### src/rtl/mem_rd_arbiter_if.sv
// Bundles the requester handshake, response return and memory read port of mem_rd_arbiter.
// No storage or latency: wires only.
// Modport slave is the arbiter. Modport master is the surrounding logic: requesters plus the memory read data.
interface mem_rd_arbiter_if #(
    parameter int NUM_REQ    = 4,
    parameter int WIDTH_DATA = 8,
    parameter int WIDTH_ADDR = 8
);
    logic                          arb_en;
    logic [NUM_REQ-1:0]            req_valid;
    logic [NUM_REQ*WIDTH_ADDR-1:0] req_addr;
    logic [NUM_REQ-1:0]            req_ready;
    logic [NUM_REQ-1:0]            rsp_valid;
    logic [WIDTH_DATA-1:0]         rsp_data;
    logic                          mem_ren;
    logic [WIDTH_ADDR-1:0]         mem_raddr;
    logic [WIDTH_DATA-1:0]         mem_dout;

    // The master side drives requests and carries the memory's read data back in.
    modport master (
        output arb_en, req_valid, req_addr, mem_dout,
        input  req_ready, rsp_valid, rsp_data, mem_ren, mem_raddr
    );

    // The arbiter grants requests and drives the memory read port.
    modport slave (
        input  arb_en, req_valid, req_addr, mem_dout,
        output req_ready, rsp_valid, rsp_data, mem_ren, mem_raddr
    );
endinterface

### src/rtl/mem_rd_arbiter.sv
// Round-robin sharing of one memory read port among NUM_REQ requesters. Optional macro MEM_RD_ARB_PRIO0_EN makes requester 0 strict priority.
// Grant and memory read are combinational in the request cycle. The one-hot response is returned READ_LATENCY cycles later.
// Requesters wait while unselected or while arb_en is low. Responses cannot be stalled.
module mem_rd_arbiter #(
    parameter int NUM_REQ      = 4,
    parameter int WIDTH_DATA   = 8,
    parameter int WIDTH_ADDR   = 8,
    parameter int READ_LATENCY = 1
) (
    input  logic             clk,
    input  logic             rst,
    mem_rd_arbiter_if.slave  bus
);
    localparam int PTR_W = (NUM_REQ > 1) ? $clog2(NUM_REQ) : 1;

    logic [PTR_W-1:0]   rr_ptr;
    logic [NUM_REQ-1:0] req_eff;
    logic [NUM_REQ-1:0] rr_req;
    logic [NUM_REQ-1:0] rr_hi;
    logic [PTR_W-1:0]   rr_start;
    logic [PTR_W-1:0]   grant_idx;
    logic               grant_any;
    logic [NUM_REQ-1:0] grant;
    logic [WIDTH_ADDR-1:0] raddr;
    logic [NUM_REQ-1:0] rsp_pipe [READ_LATENCY];

    // Return the index of the lowest set bit, or 0 when no bit is set.
    function automatic logic [PTR_W-1:0] low_idx(input logic [NUM_REQ-1:0] v);
        low_idx = '0;
        for (int i = NUM_REQ - 1; i >= 0; i--) begin
            if (v[i]) low_idx = PTR_W'(i);
        end
    endfunction

    // Select a requester: first search upward from rr_ptr, then wrap around to the lowest index.
    always_comb begin
        req_eff = (bus.arb_en && !rst) ? bus.req_valid : '0;
`ifdef MEM_RD_ARB_PRIO0_EN
        // Requester 0 is handled outside the rotation, so the rotation never starts at index 0.
        rr_req   = req_eff & ~NUM_REQ'(1);
        rr_start = (rr_ptr == '0) ? PTR_W'(1) : rr_ptr;
`else
        rr_req   = req_eff;
        rr_start = rr_ptr;
`endif
        rr_hi = '0;
        for (int i = 0; i < NUM_REQ; i++) begin
            rr_hi[i] = rr_req[i] && (i >= int'(rr_start));
        end
        grant_any = |req_eff;
        grant_idx = (|rr_hi) ? low_idx(rr_hi) : low_idx(rr_req);
`ifdef MEM_RD_ARB_PRIO0_EN
        if (req_eff[0]) grant_idx = '0;
`endif
        grant = '0;
        if (grant_any) grant[grant_idx] = 1'b1;
    end

    // Pass the granted requester's address to the memory; the address is zero when nothing is granted.
    always_comb begin
        raddr = '0;
        for (int i = 0; i < NUM_REQ; i++) begin
            if (grant[i]) raddr = bus.req_addr[i*WIDTH_ADDR +: WIDTH_ADDR];
        end
    end

    // Advance the pointer past the winner. A strict-priority win leaves the rotation unchanged.
    always_ff @(posedge clk) begin
        if (rst) begin
            rr_ptr <= '0;
        end else if (grant_any) begin
`ifdef MEM_RD_ARB_PRIO0_EN
            if (grant_idx != '0)
`endif
            rr_ptr <= (grant_idx == PTR_W'(NUM_REQ - 1)) ? '0 : grant_idx + PTR_W'(1);
        end
    end

    // Carry each grant alongside its read so the response strobe lines up with mem_dout. Reset drops in-flight reads.
    always_ff @(posedge clk) begin
        if (rst) begin
            for (int i = 0; i < READ_LATENCY; i++) rsp_pipe[i] <= '0;
        end else begin
            rsp_pipe[0] <= grant;
            for (int i = 1; i < READ_LATENCY; i++) rsp_pipe[i] <= rsp_pipe[i-1];
        end
    end

    assign bus.req_ready = grant;
    assign bus.mem_ren   = grant_any;
    assign bus.mem_raddr = raddr;
    assign bus.rsp_valid = rsp_pipe[READ_LATENCY-1];
    assign bus.rsp_data  = bus.mem_dout;
endmodule

### src/flat_wrapper.sv
// flat-port wrapper written by rule: the top's interface ports become plain ports
module mem_rd_arbiter_flat 
#(
    parameter int NUM_REQ      = 4,
    parameter int WIDTH_DATA   = 8,
    parameter int WIDTH_ADDR   = 8,
    parameter int READ_LATENCY = 1
)
  (clk, rst, bus_arb_en, bus_req_valid, bus_req_addr, bus_mem_dout, bus_req_ready, bus_rsp_valid, bus_rsp_data, bus_mem_ren, bus_mem_raddr);
  mem_rd_arbiter_if #(.NUM_REQ(NUM_REQ), .WIDTH_DATA(WIDTH_DATA), .WIDTH_ADDR(WIDTH_ADDR)) bus_i ();
  input  logic clk;
  input  logic rst;
  input wire logic [$bits(bus_i.arb_en)-1:0] bus_arb_en;
  input wire logic [$bits(bus_i.req_valid)-1:0] bus_req_valid;
  input wire logic [$bits(bus_i.req_addr)-1:0] bus_req_addr;
  input wire logic [$bits(bus_i.mem_dout)-1:0] bus_mem_dout;
  output wire logic [$bits(bus_i.req_ready)-1:0] bus_req_ready;
  output wire logic [$bits(bus_i.rsp_valid)-1:0] bus_rsp_valid;
  output wire logic [$bits(bus_i.rsp_data)-1:0] bus_rsp_data;
  output wire logic [$bits(bus_i.mem_ren)-1:0] bus_mem_ren;
  output wire logic [$bits(bus_i.mem_raddr)-1:0] bus_mem_raddr;
  assign bus_i.arb_en = bus_arb_en;
  assign bus_i.req_valid = bus_req_valid;
  assign bus_i.req_addr = bus_req_addr;
  assign bus_i.mem_dout = bus_mem_dout;
  assign bus_req_ready = bus_i.req_ready;
  assign bus_rsp_valid = bus_i.rsp_valid;
  assign bus_rsp_data = bus_i.rsp_data;
  assign bus_mem_ren = bus_i.mem_ren;
  assign bus_mem_raddr = bus_i.mem_raddr;
  mem_rd_arbiter #(.NUM_REQ(NUM_REQ), .WIDTH_DATA(WIDTH_DATA), .WIDTH_ADDR(WIDTH_ADDR), .READ_LATENCY(READ_LATENCY)) u_core (.clk(clk), .rst(rst), .bus(bus_i));
endmodule
### config.mk
export PLATFORM = asap7
export DESIGN_NAME = mem_rd_arbiter_flat
export DESIGN_NICKNAME = d
export VERILOG_FILES = /design/src/rtl/mem_rd_arbiter_if.sv /design/src/rtl/mem_rd_arbiter.sv /design/src/flat_wrapper.sv
export SDC_FILE = /design/constraint.sdc
export NUM_CORES = 1
export LEC_CHECK = 0
export BUFFER_PORTS_ARGS = -buffer_cell BUFx2_ASAP7_75t_R
export CELL_PAD_IN_SITES_DETAIL_PLACEMENT = 0
export CELL_PAD_IN_SITES_GLOBAL_PLACEMENT = 1
export CORE_UTILIZATION = 26
export CORNER = BC
export DETAILED_ROUTE_END_ITERATION = 12
export GPL_ROUTABILITY_DRIVEN = 1
export PLACE_DENSITY = 0.83
export SLEW_MARGIN = 20
export SYNTH_ARGS = -nofsm -noshare
export SYNTH_HDL_FRONTEND = slang
export SYNTH_SLANG_ARGS = --single-unit
### constraint.sdc
# times in ps, capacitances in fF
create_clock -name clk -period 215 [get_ports clk]
set_input_delay 10.75 -clock clk [delete_from_list [all_inputs] [get_ports clk]]
set_output_delay 10.75 -clock clk [all_outputs]
set_load 1 [all_outputs]
; Yosys cells after proc, flatten, opt, wreduce, memory -nomap -nowiden
; Memory sizes are Yosys's and may differ from the RTL's.
; Index checks and enable logic that the tools add are counted.
[totals]
ff_bits = 2
mem_bits_rw = 4
inputBits = 47
output_inout_bits = 25
word_cells = 40
n_memories = 1
[memory_table]
columns = memory, depth, word_bits, read_ports, rd_ports_with_merged_regs, write_ports, line
row1 = u_core.rsp_pipe, 1, 4, 1, 0, 1, mem_rd_arbiter.sv:25  ; logic [NUM_REQ-1:0] rsp_pipe [READ_LATENCY];
[classes]
addsub = 1
order_cmp = 5
eq_ne = 1
n_mux = 22
reduce_logical = 9
[ops]
columns = cell, n
row1 = two-way mux 8 bit, 4
row2 = two-way mux 2 bit, 9
row3 = two-way mux 4 bit, 3
row4 = OR reduction 4 bit, 3
row5 = logical AND 1 bit, 5
row6 = two-way mux 1 bit, 5
row7 = >= comparator 1 x 2 -> 1 bit (first input constant), 2
row8 = less-than comparator 2 x 3 -> 1 bit (second input constant), 1
row9 = adder 2 x 1 -> 2 bit (second input constant), 1
row10 = demux 1 bit (select 2 bit), 1
row11 = equality test 2 bit (second input constant), 1
row12 = >= comparator 2 x 1 -> 1 bit (second input constant), 1
row13 = >= comparator 2 bit (first input constant), 1
row14 = logical NOT 1 bit, 1

; Depth between registers and ports, before layout
; Gate-level depths: netlist of run 1.
[depth]
word_depth = 17
mapped_depth = 8
mapped_depth_nobuf = 6

; Worst setup path before layout of run 1
; No wires, ideal clock.
[synth_timing]
kind = reg2out
from = reg u_core.rr_ptr[0]
to = out bus_mem_raddr[0]
arrival_time_ps = 192.6
t_required_ps = 204.2
setup_slack_ps = 11.7
stages_incl_launch_ff = 9
path_buffers = 2
path_cell_list = DFFHQNx1 > NAND2x2 > AO32x1 > OA211x2 > BUFx6f > NOR2x2 > BUFx6f > AO21x1 > AO222x2
[synth_between]
elab_chain_cells = 15
elab_cells_between_ends = 21
classes_between = order compare (5) / mux (11) / reduce/logical (5)
[synth_rtl]
columns = item, line
row1 = start: declaration, mem_rd_arbiter.sv:16  ; logic [PTR_W-1:0] rr_ptr;
row2 = start signal: assignment, mem_rd_arbiter.sv:75  ; rr_ptr <= (grant_idx == PTR_W'(NUM_REQ - 1)) ? '0 : grant_idx + PTR_W'(1);
row3 = >= comparator 2 bit, mem_rd_arbiter.sv:48  ; rr_hi[i] = rr_req[i] && (i >= int'(rr_start));
row4 = logical AND 1 bit, mem_rd_arbiter.sv:48
row5 = two-way mux 2 bit (3 in series), mem_rd_arbiter.sv:31  ; if (v[i]) low_idx = PTR_W'(i);
row6 = two-way mux 2 bit (*), mem_rd_arbiter.sv:51  ; grant_idx = (|rr_hi) ? low_idx(rr_hi) : low_idx(rr_req);
row7 = less-than comparator 2 x 3 -> 1 bit (implied by the code) or >= comparator 2 x 1 -> 1 bit (tied branches), mem_rd_arbiter.sv:56  ; if (grant_any) grant[grant_idx] = 1'b1;
row8 = logical AND 1 bit (implied by the code), mem_rd_arbiter.sv:56
row9 = two-way mux 1 bit (implied by the code), mem_rd_arbiter.sv:56
row10 = demux 1 bit (select 2 bit) (*), mem_rd_arbiter.sv:56
row11 = two-way mux 4 bit (*), mem_rd_arbiter.sv:56
row12 = two-way mux 8 bit (3 in series), mem_rd_arbiter.sv:63  ; if (grant[i]) raddr = bus.req_addr[i*WIDTH_ADDR +: WIDTH_ADDR];
row13 = two-way mux 8 bit (*), mem_rd_arbiter.sv:63
row14 = end: declaration, flat_wrapper.sv:21  ; output wire logic [$bits(bus_i.mem_raddr)-1:0] bus_mem_raddr;
; Mark *: on every way between the ends. The rest lies on a longest branch, timed or not.

; Final worst setup path of run 1
[layout_timing]
from = reg u_core.rr_ptr[0]
to = out bus_mem_raddr[2]
; The elaborated chain is that of the path after synthesis.

==> results.md, run 1 <==
* WP data arrival at 230 ps
* First-pass GRT wire length at 469 µm
* Slew Viols, Final at 0
* Slowest CP cell: DFFHQNx2
* Clock transition at the registers of the reported paths at 11 ps
* Drt wl/cell at 1.66 µm
* Post-route ant nets at 0
* Post-DP HPWL at 244 µm
* CTS tree: done
* Hold crit path type: in2reg
* Final worst slack at -25.4 ps
* Fin crit period at 240 ps
* Die area at 66.1 µm²
* WP data required at 204 ps
* Maximum vdd ir drop at 2160 µV
* Peak fanout along the critical path at 4
* Largest family of logic cells by synthesized area: compound AO/OA/AOI/OAI gates
* Final-report hold violation count at 0
* DRT Pass-1 Iters at 4
* Xor and xnor area share after synthesis at 0%
* Vias in the first global route at 1062
* CORE AREA at 36.2 µm²
* Layout cell share with drive strength beyond 1 at 74.5%
* Average cell area after synthesis at 0.118 µm²
* Fraction of the yosys area taken by sequential cells at 17.9%
* Critical path's largest stage delay at 49 ps
* Synth-to-Final Area Change at 65.2%
* Detailed Route Iter0 Violations at 47
* Htree depth at 1
* Max-cap violations at 0
* Bufs and invs on worst path at 2
* Power Total at 0.000182 W
* GPL Wtd Cong at 0.504
* Post-route DRC at 0
* Compound-gate portion of the synthesized area at 37.8%
* Synthesized area at 9.77 µm²
* Worst Setup Path Type: reg2out
* Mapped Nets at 130
* Final std cells w/o fill at 189
* Final #Nets at 194
* Routed WL at 313 µm
* Ys Warns at 1
* Power Dens Cells at 11300 nW/µm²
* Tot GR Track Use at 5.67%
* Failing checks: setup timing
* Simple-gate share of the synthesized area at 26.6%
* CP cell instances: NAND2x2 > AO32x1 > OA211x2 > BUFx3 > OA21x2 > AO21x1 > AO222x2 > BUFx2
* CTS sink cnt at 6
* Initial cell density of the core at 27.0%
* Cell variety after synth at 25
* Overflow after GRT at 0
* Slew headroom at 84.5%
* Largest net degree at the start of global routing at 11
* Port bufs at 55
* Vias post-DR at 1078
* Yosys reg bits at 6
* Setup Viol. Count Final at 10
* Die Ht at 8.13 µm
* CP delay by family, top: compound AO/OA/AOI/OAI gates
* Outcome: finished, violations left
* Root Buffer Master: BUFx2
* Adder-cell area share of the yosys netlist at 0%
* Layout Skew at 2.23 ps
* CTS Buf Count at 3
* Worst Max-Slew Pin Slew at 49.5 ps
* Critical path capture point type: output port
* Synth Instances at 83
* # diodes at 0
* Final setup TNS at -230 ps
* Period utilisation layout at 112%
* Worst setup SP type: flip-flop
* Die W at 8.13 µm
* Row count at 22
* Via/cell ratio at 5.70
* Fmax at 4.16 GHz
* Boundary Pins at 72
* RSZ-0062 raised after global routing: true
* Placed Cells at 176
* Clock Tree Buf Depth at 2
* Clk Latency, worst-skew pair at 28 ps
* Static Leakage at 10.8 nW
-- metal layers --
metal | routed length, µm | vias up | GRT usage (%) | part of all wire [%]
M3 | 140 | 83 | 10.7 | 45
M6 | 0 | 0 | 0.0984 | 0
M4 | 31 | 58 | 3.43 | 9.9
M5 | 47 | 2 | 4.65 | 15
M1 | - | 424 | - | -
M2 | 93 | 511 | 9.32 | 30
M7 | 0 | - | 0 | 0
-- final cells by class --
class	instances	area, µm²
clock buffers	3	0.219
inverters	9	0.394
fillers	198	20.1
flip-flops and latches	6	1.76
multi-input cells	57	6.88
well taps	44	1.28
repair buffers	70	5.60
-- tightest hold or removal path, delay by kind of cell --
kind                   cells  cell delay, ps
and+or+nand+nor            1              15
buffers and inverters      2              17
-- cells in the final DEF, fill, tap and decap left out, types with 3 or more instances in the layout --
| master | synthesis | final |
|---|---|---|
| AND2x2 | 7 | 6 |
| AO21x1 | 9 | 9 |
| AO222x2 | 8 | 8 |
| BUFx2 | 8 | 51 |
| BUFx3 | 1 | 19 |
| BUFx6f | 3 | 3 |
| DFFHQNx1 | 6 | 5 |
| INVx1 | 9 | 9 |
| NOR2x1 | 3 | 3 |
| NOR2x2 | 2 | 3 |
| OA21x2 | 9 | 10 |
-- report_power, final --
| part | switching [W] | leakage (nW) | internal, W | total, W |
|---|---|---|---|---|
| Combinational | 0.0000394 | 9.62 | 0.0000584 | 0.0000978 |
| Sequential | 0.00000246 | 1.01 | 0.0000471 | 0.0000496 |
| Clock | 0.0000164 | 0.130 | 0.0000186 | 0.0000349 |
-- path summary, 6_finish.rpt --
| check | depth (start not counted) | start | endpoint | slack, ps |
|---|---|---|---|---|
| hold reg to reg | 4 | u_core.rr_ptr[1]$_SDFFE_PP0P_ | u_core.rr_ptr[1]$_SDFFE_PP0P_ | 83 |
| hold / removal | 3 | rst | u_core.rr_ptr[0]$_SDFFE_PP0P_ | 6 |
| setup / recovery | 8 | u_core.rr_ptr[0]$_SDFFE_PP0P_ | bus_mem_raddr[2] | -25 |
| setup reg to reg | 7 | u_core.rr_ptr[1]$_SDFFE_PP0P_ | u_core.rr_ptr[1]$_SDFFE_PP0P_ | 10 |
-- timing repair --
action | in CTS | in global routing
setup endpoints to repair | 10 | 12
setup buffers | 5 | 2
pin swaps | 1 | 2
gates cloned | 1 | 2
resized for setup | 9 | 4
hold buffers | 0 | 0
-- sequential cells by signal, summed over array words and instances, names as in the netlist --
register / cells
u_core.rr_ptr: 2
u_core.rsp_pipe: 4
-- through the flow --
stage,util (%),worst slack (ps),cell area (µm²),hold slack (ps)
final,44.5,-25.4,16.1,6.41
after global routing,44.5,-29.5,16.1,7.08
after CTS,42.8,-22.7,15.5,6.95
after detailed placement,39.9,3.25,14.5,21.5
after global placement,39.9,5.28,14.5,21.5
after floorplan,-,11.7,9.77,20.4
-- logic make-up (layout without fill, tap and decap cells) --
logic type	Yosys count	in the layout
DFF	6	6
and+or+nand+nor	23	25
buffers and inverters	23	82
AOI/OAI and AO/OA	31	32
-- cells in the mapped netlist --
library cell,n,area (µm²)
AND3x1,1,0.0875
NAND2x1,1,0.0875
AOI21x1,1,0.117
OR2x6,1,0.175
BUFx2,8,0.583
NOR2x1,3,0.262
BUFx3,1,0.0875
NOR3x1,1,0.160
INVx1,9,0.394
OR3x1,2,0.175
NOR2x2,2,0.292
OR4x1,2,0.204
OA21x2,9,0.919
OAI21x1,1,0.117
BUFx6f,3,0.437
BUFx4f,2,0.233
OA211x2,2,0.233
NOR3x2,1,0.292
AO222x2,8,1.40
AO21x1,9,0.787
AND4x1,1,0.102
NAND2x2,1,0.146
DFFHQNx1,6,1.75
AO32x1,1,0.117
AND2x2,7,0.612
Note: power is estimated with default switching activity, not from simulation.
==> run 2, diff against run 1 <==
Settings changed: CORE_UTILIZATION 26 to 23, PLACE_DENSITY 0.83 to 0.78.
Clock period 215 ps to 220 ps, I/O delays scaled along.
==> run 2 against run 1 <==
  * The run still ends with setup timing unresolved
  * Critical path depth is the same
  * Power shrank 8.1%
  * Non-clock buffer count fell by 4
  * Setup slack improved by 7.7 ps
  * Routed wire length is 7.7% lower
  * Critical path type unchanged
==> results.md, run 2 (synthesis results as in run 1) <==
* Detailed Route Iter0 Violations at 9
* CORE AREA at 40.2 µm²
* Most frequent cells in the layout: BUFx2 (50), BUFx3 (17), INVx1 (9), OA21x2 (9), AO21x1 (9)
* Drt wl/cell at 1.56 µm
* Register with the most flip-flops: u_core.rsp_pipe
* R2R depth at 7
* Registers with the most flip-flops: u_core.rsp_pipe x4, u_core.rr_ptr x2
* Root Buffer Master: BUFx2
* Worst setup SP type: flip-flop
* Layout Skew at 1.73 ps
* Flop-to-flop setup slack at 26 ps
* Post-route DRC at 0
* Overflow after GRT at 0
* Initial cell density of the core at 24.3%
* CP cell instances: NAND2x2 > AO32x1 > OA211x2 > BUFx3 > OA21x2 > AO21x1 > AO222x2 > BUFx3
* Crit path depth at 8
* Row count at 23
* CTS sink cnt at 6
* Slew Viols, Final at 0
* WP data arrival at 227 ps
* Period utilisation layout at 108%
* GPL Wtd Cong at 0.497
* Max FFs per register at 4
* RSZ-0062 raised after global routing: true
* Tot GR Track Use at 4.72%
* Final std cells w/o fill at 185
* DRT Pass-1 Iters at 3
* WL M4 at 45 µm
* First-pass GRT wire length at 424 µm
* Routed WL at 289 µm
* Vias post-DR at 980
* # diodes at 0
* Largest net degree at the start of global routing at 12
* Outcome: finished, violations left
* DRT M2 WL at 97 µm
* Fmax at 4.21 GHz
* Post-DP HPWL at 246 µm
* Die area at 72.5 µm²
* Boundary Pins at 72
* Slew headroom at 87.1%
* WP data required at 209 ps
* CP delay by family, top: compound AO/OA/AOI/OAI gates
* Power Dens Cells at 10900 nW/µm²
* Slowest CP cell: DFFHQNx2
* Layout cell share with drive strength beyond 1 at 73.4%
* Hold crit path type: in2reg
* Placed Cells at 176
* Crit-path most repeated cell: BUFx3
* Final #Nets at 188
* CTS Buf Count at 3
* Synth-to-Final Area Change at 57.2%
* Final-report hold violation count at 0
* Hold depth at 3
* CTS tree: done
* Worst Setup Path Type: reg2out
* Die W at 8.52 µm
* Maximum vdd ir drop at 1800 µV
* Clk Latency, worst-skew pair at 27 ps
* Via/cell ratio at 5.30
* Clock Tree Buf Depth at 2
* Failing checks: setup timing
* Worst Max-Slew Pin Slew at 41.3 ps
* Clock transition at the registers of the reported paths at 10 ps
* Static Leakage at 9.93 nW
* Die Ht at 8.52 µm
* Port bufs at 55
* M3 wire length at 106 µm
* Max-cap violations at 0
* Critical path's largest stage delay at 48 ps
* Final worst slack at -17.7 ps
* Post-route ant nets at 0
* Vias in the first global route at 962
* Hold_ws at 7.61 ps
* Setup Viol. Count Final at 9
* Htree depth at 1
* Most common cell after layout, fill and taps aside: BUFx2
* Bufs and invs on worst path at 2
* Fin crit period at 238 ps
* Critical path capture point type: output port
* Peak fanout along the critical path at 4
==> run 2: final timing paths <==
path,start,to
worst max-delay path,u_core.rr_ptr[0]$_SDFFE_PP0P_,bus_mem_raddr[7]
worst max register to register,u_core.rr_ptr[0]$_SDFFE_PP0P_,u_core.rr_ptr[1]$_SDFFE_PP0P_
worst min-delay path,rst,u_core.rr_ptr[0]$_SDFFE_PP0P_
worst min register to register,u_core.rr_ptr[1]$_SDFFE_PP0P_,u_core.rr_ptr[1]$_SDFFE_PP0P_
==> run 2: worst min-delay path, cell delays in order <==
cell and delay [ps]:
BUFx2 11, INVx1 7, AND2x2 15
==> run 2: power by group <==
group	switching [W]	internal [W]	total (W)
clock network	0.0000150	0.0000181	0.0000331
registers	0.00000259	0.0000461	0.0000487
logic	0.0000340	0.0000518	0.0000858
==> run 2: layer usage <==
| metal | vias up | part of all wire [%] | global-route usage, % |
|---|---|---|---|
| M7 | - | 0 | 0 |
| M6 | 0 | 0 | 0 |
| M5 | 0 | 14 | 4.06 |
| M4 | 37 | 16 | 2.56 |
| M3 | 79 | 37 | 8.19 |
| M2 | 456 | 34 | 8.74 |
| M1 | 408 | - | - |
==> run 2: final cells by class <==
cell class | instances | area [µm²]
fillers | 219 | 24.9
multi-input cells | 55 | 6.43
repair buffers | 66 | 5.21
flip-flops and latches | 6 | 1.76
well taps | 46 | 1.34
inverters | 9 | 0.394
clock buffers | 3 | 0.219
==> run 2: what timing repair did <==
item	CTS	global route
pin swaps	1	0
setup endpoints to repair	10	9
cloned	1	0
hold buffers	0	0
setup buffers	5	0
resized for setup	11	0
hold endpoints to repair	0	0
==> run 2: stage by stage <==
stage | TNS (ps) | power, W | setup WS, ps | instance area [µm²] | util, %
final | -135 | 0.000168 | -17.7 | 15.4 | 38.2
after global routing | -186 | 0.000174 | -23.9 | 15.4 | 38.2
after CTS | -138 | 0.000169 | -17.9 | 15.4 | 38.2
after detailed placement | 0 | 0.000128 | 3.73 | 14.3 | 35.5
after global placement | 0 | 0.000127 | 6.07 | 14.3 | 35.5
after floorplan | 0 | 0.000101 | 16.4 | 9.77 | -
==> run 3, diff against run 2 <==
Settings changed: CORE_MARGIN set to 3.
==> run 3 against run 2 <==
  * The flow still finishes with violations (setup timing)
  * Power up 5.8%
  * Sequential share of layout area down 0.64 points
  * Die area up 120%
  * Register-to-register slack worse by 14 ps
  * First-iteration DRC count rose to 4.0 times the previous value
  * Clock skew down 0.33 ps
  * Worst hold slack better by 0.77 ps
==> results.md, run 3 (synthesis results as in run 1) <==
* Register with the most flip-flops: u_core.rsp_pipe
* Worst Max-Slew Pin Slew at 49.3 ps
* Post-DP HPWL at 361 µm
* # diodes at 0
* Registers with the most flip-flops: u_core.rsp_pipe x4, u_core.rr_ptr x2
* Max-cap violations at 0
* Initial cell density of the core at 24.3%
* Row count at 23
* Worst r2r src: u_core.rr_ptr[1]$_SDFFE_PP0P_
* Most common cell after layout, fill and taps aside: BUFx2
* Worst setup SP type: flip-flop
* CTS Buf Count at 3
* Htree depth at 1
* Static Leakage at 11.0 nW
* Failing checks: setup timing
* Placed Cells at 175
* Most frequent cells in the layout: BUFx2 (48), BUFx3 (21), OA21x2 (10)
* HP Start: rst
* Via/cell ratio at 5.92
* Power Dens Cells at 10900 nW/µm²
* WL M4 at 64 µm
* Clock Tree Buf Depth at 2
* Peak fanout along the critical path at 6
* CORE AREA at 40.2 µm²
* Hold_buf cts at 0
* Clock transition at the registers of the reported paths at 10 ps
* Setup Viol. Count Final at 10
* M3 wire length at 144 µm
* Routed WL at 427 µm
* Final-report hold violation count at 0
* Slew headroom at 84.6%
* CTS tree: done
* Die W at 12.5 µm
* Outcome: finished, violations left
* Post-route DRC at 0
* WP data arrival at 229 ps
* Fmax at 4.16 GHz
* Maximum vdd ir drop at 2580 µV
* DP Worst Slack at 3.12 ps
* Boundary Pins at 72
* Reg-to-reg endpoint: u_core.rsp_pipe[0][0]$_SDFF_PP0_
* First-pass GRT wire length at 588 µm
* DRT M2 WL at 114 µm
* Critical path capture point type: output port
* Vias in the first global route at 1119
* Placement Cell Area at 14.2 µm²
* Hold depth at 3
* Final instance area at 16.3 µm²
* Area taken by flip-flops and latches at 1.76 µm²
* Final std cells w/o fill at 192
* Layout cell share with drive strength beyond 1 at 72.6%
* RSZ-0062 raised after global routing: true
* Synth-to-Final Area Change at 66.4%
* Die area at 157 µm²
* Final setup TNS at -165 ps
* Vias post-DR at 1137
* Fin crit period at 240 ps
* Flop-to-flop setup slack at 12 ps
* GPL Wtd Cong at 0.522
* Period utilisation layout at 109%
* Layout Skew at 1.39 ps
* Overflow after GRT at 0
* Clk Latency, worst-skew pair at 27 ps
* Port bufs at 55
* Root Buffer Master: BUFx2
* WP data required at 209 ps
* Multi-input logic area at 6.84 µm²
* Filler cell count at 220
* DRT Pass-1 Iters at 2
* Hold crit path type: in2reg
* Post-route ant nets at 0
* Final #Nets at 195
* Largest net degree at the start of global routing at 9
* Max FFs per register at 4
* Drt wl/cell at 2.22 µm
* Die Ht at 12.5 µm
* Final worst slack at -20.4 ps
* Hold Crit Endpoint: u_core.rr_ptr[0]$_SDFFE_PP0P_
* Tot GR Track Use at 3.12%
* CTS sink cnt at 6
* Worst Setup Path Type: reg2out
* Detailed Route Iter0 Violations at 36
* R2R depth at 8
* Slew Viols, Final at 0
==> run 3: changes by cell type in the layout (fill, tap and decap cells not counted) <==
cell    change
AND2x4      +2
NOR3x1      +1
NOR2x1      +2
BUFx3       +4
BUFx2       -2
OA21x2      +1
AND2x2      -2
BUFx6f      +2
NOR2x2      -1
==> run 3: worst max-delay path, cell delays in order (launching register included) <==
cell and delay (ps):
DFFHQNx2 48, NAND2x2 8, AO32x1 21, OA211x2 32, BUFx6f 18, OA21x2 16
AO21x1 16, AO222x2 28, BUFx3 14
==> run 3: routing by layer <==
layer | vias to the layer above | part of all wire [%] | global-route usage [%]
M1 | 427 | - | -
M2 | 548 | 27 | 4.90
M3 | 104 | 34 | 5.04
M4 | 54 | 15 | 2.25
M5 | 2 | 24 | 3.61
M6 | 2 | 0 | 0
M7 | - | 0 | 0
==> run 3: cell type report <==
type / instances / share of cell area [%]
sequential: 6 / 10.9
tap: 46 / 8.25
clock buffer: 3 / 1.35
inverter: 9 / 2.42
timing repair buffer: 70 / 35.1
multi-input combinational: 58 / 42.1
==> run 3: worst max-delay path by stage <==
stage               slack (ps)          endpoint                           from  depth (start not counted)
floorplan                   16  bus_mem_raddr[0]  u_core.rr_ptr[0]$_SDFFE_PP0P_                          8
global placement             7  bus_mem_raddr[2]  u_core.rr_ptr[0]$_SDFFE_PP0P_                          7
detailed placement           3  bus_mem_raddr[5]  u_core.rr_ptr[0]$_SDFFE_PP0P_                          7
CTS                        -22  bus_mem_raddr[0]  u_core.rr_ptr[0]$_SDFFE_PP0P_                          8
global route               -26  bus_mem_raddr[0]  u_core.rr_ptr[0]$_SDFFE_PP0P_                          8
finish                     -20  bus_mem_raddr[2]  u_core.rr_ptr[0]$_SDFFE_PP0P_                          8
==> run 3: timing repair <==
item | CTS | global route
resized for setup | 10 | 9
cloned | 4 | 0
setup buffers | 6 | 5
pin swaps | 3 | 5
setup endpoints to repair | 10 | 11
endpoints found under the hold margin | 0 | 0
==> run 3: stage by stage <==
step                utilization, %  hold slack (ps)  total power [W]
floorplan                        -             20.6         0.000101
global placement              35.3             22.0         0.000129
detailed placement            35.3             22.0         0.000130
CTS                           38.8             8.22         0.000173
global route                  40.4             8.40         0.000184
finish                        40.4             8.38         0.000177
==> run 3: power breakdown <==
group          internal (W)  switching [W]  total (W)  leakage (nW)
clock             0.0000181      0.0000152  0.0000333         0.130
sequential        0.0000461     0.00000194  0.0000480          1.01
combinational     0.0000570      0.0000390  0.0000960          9.84
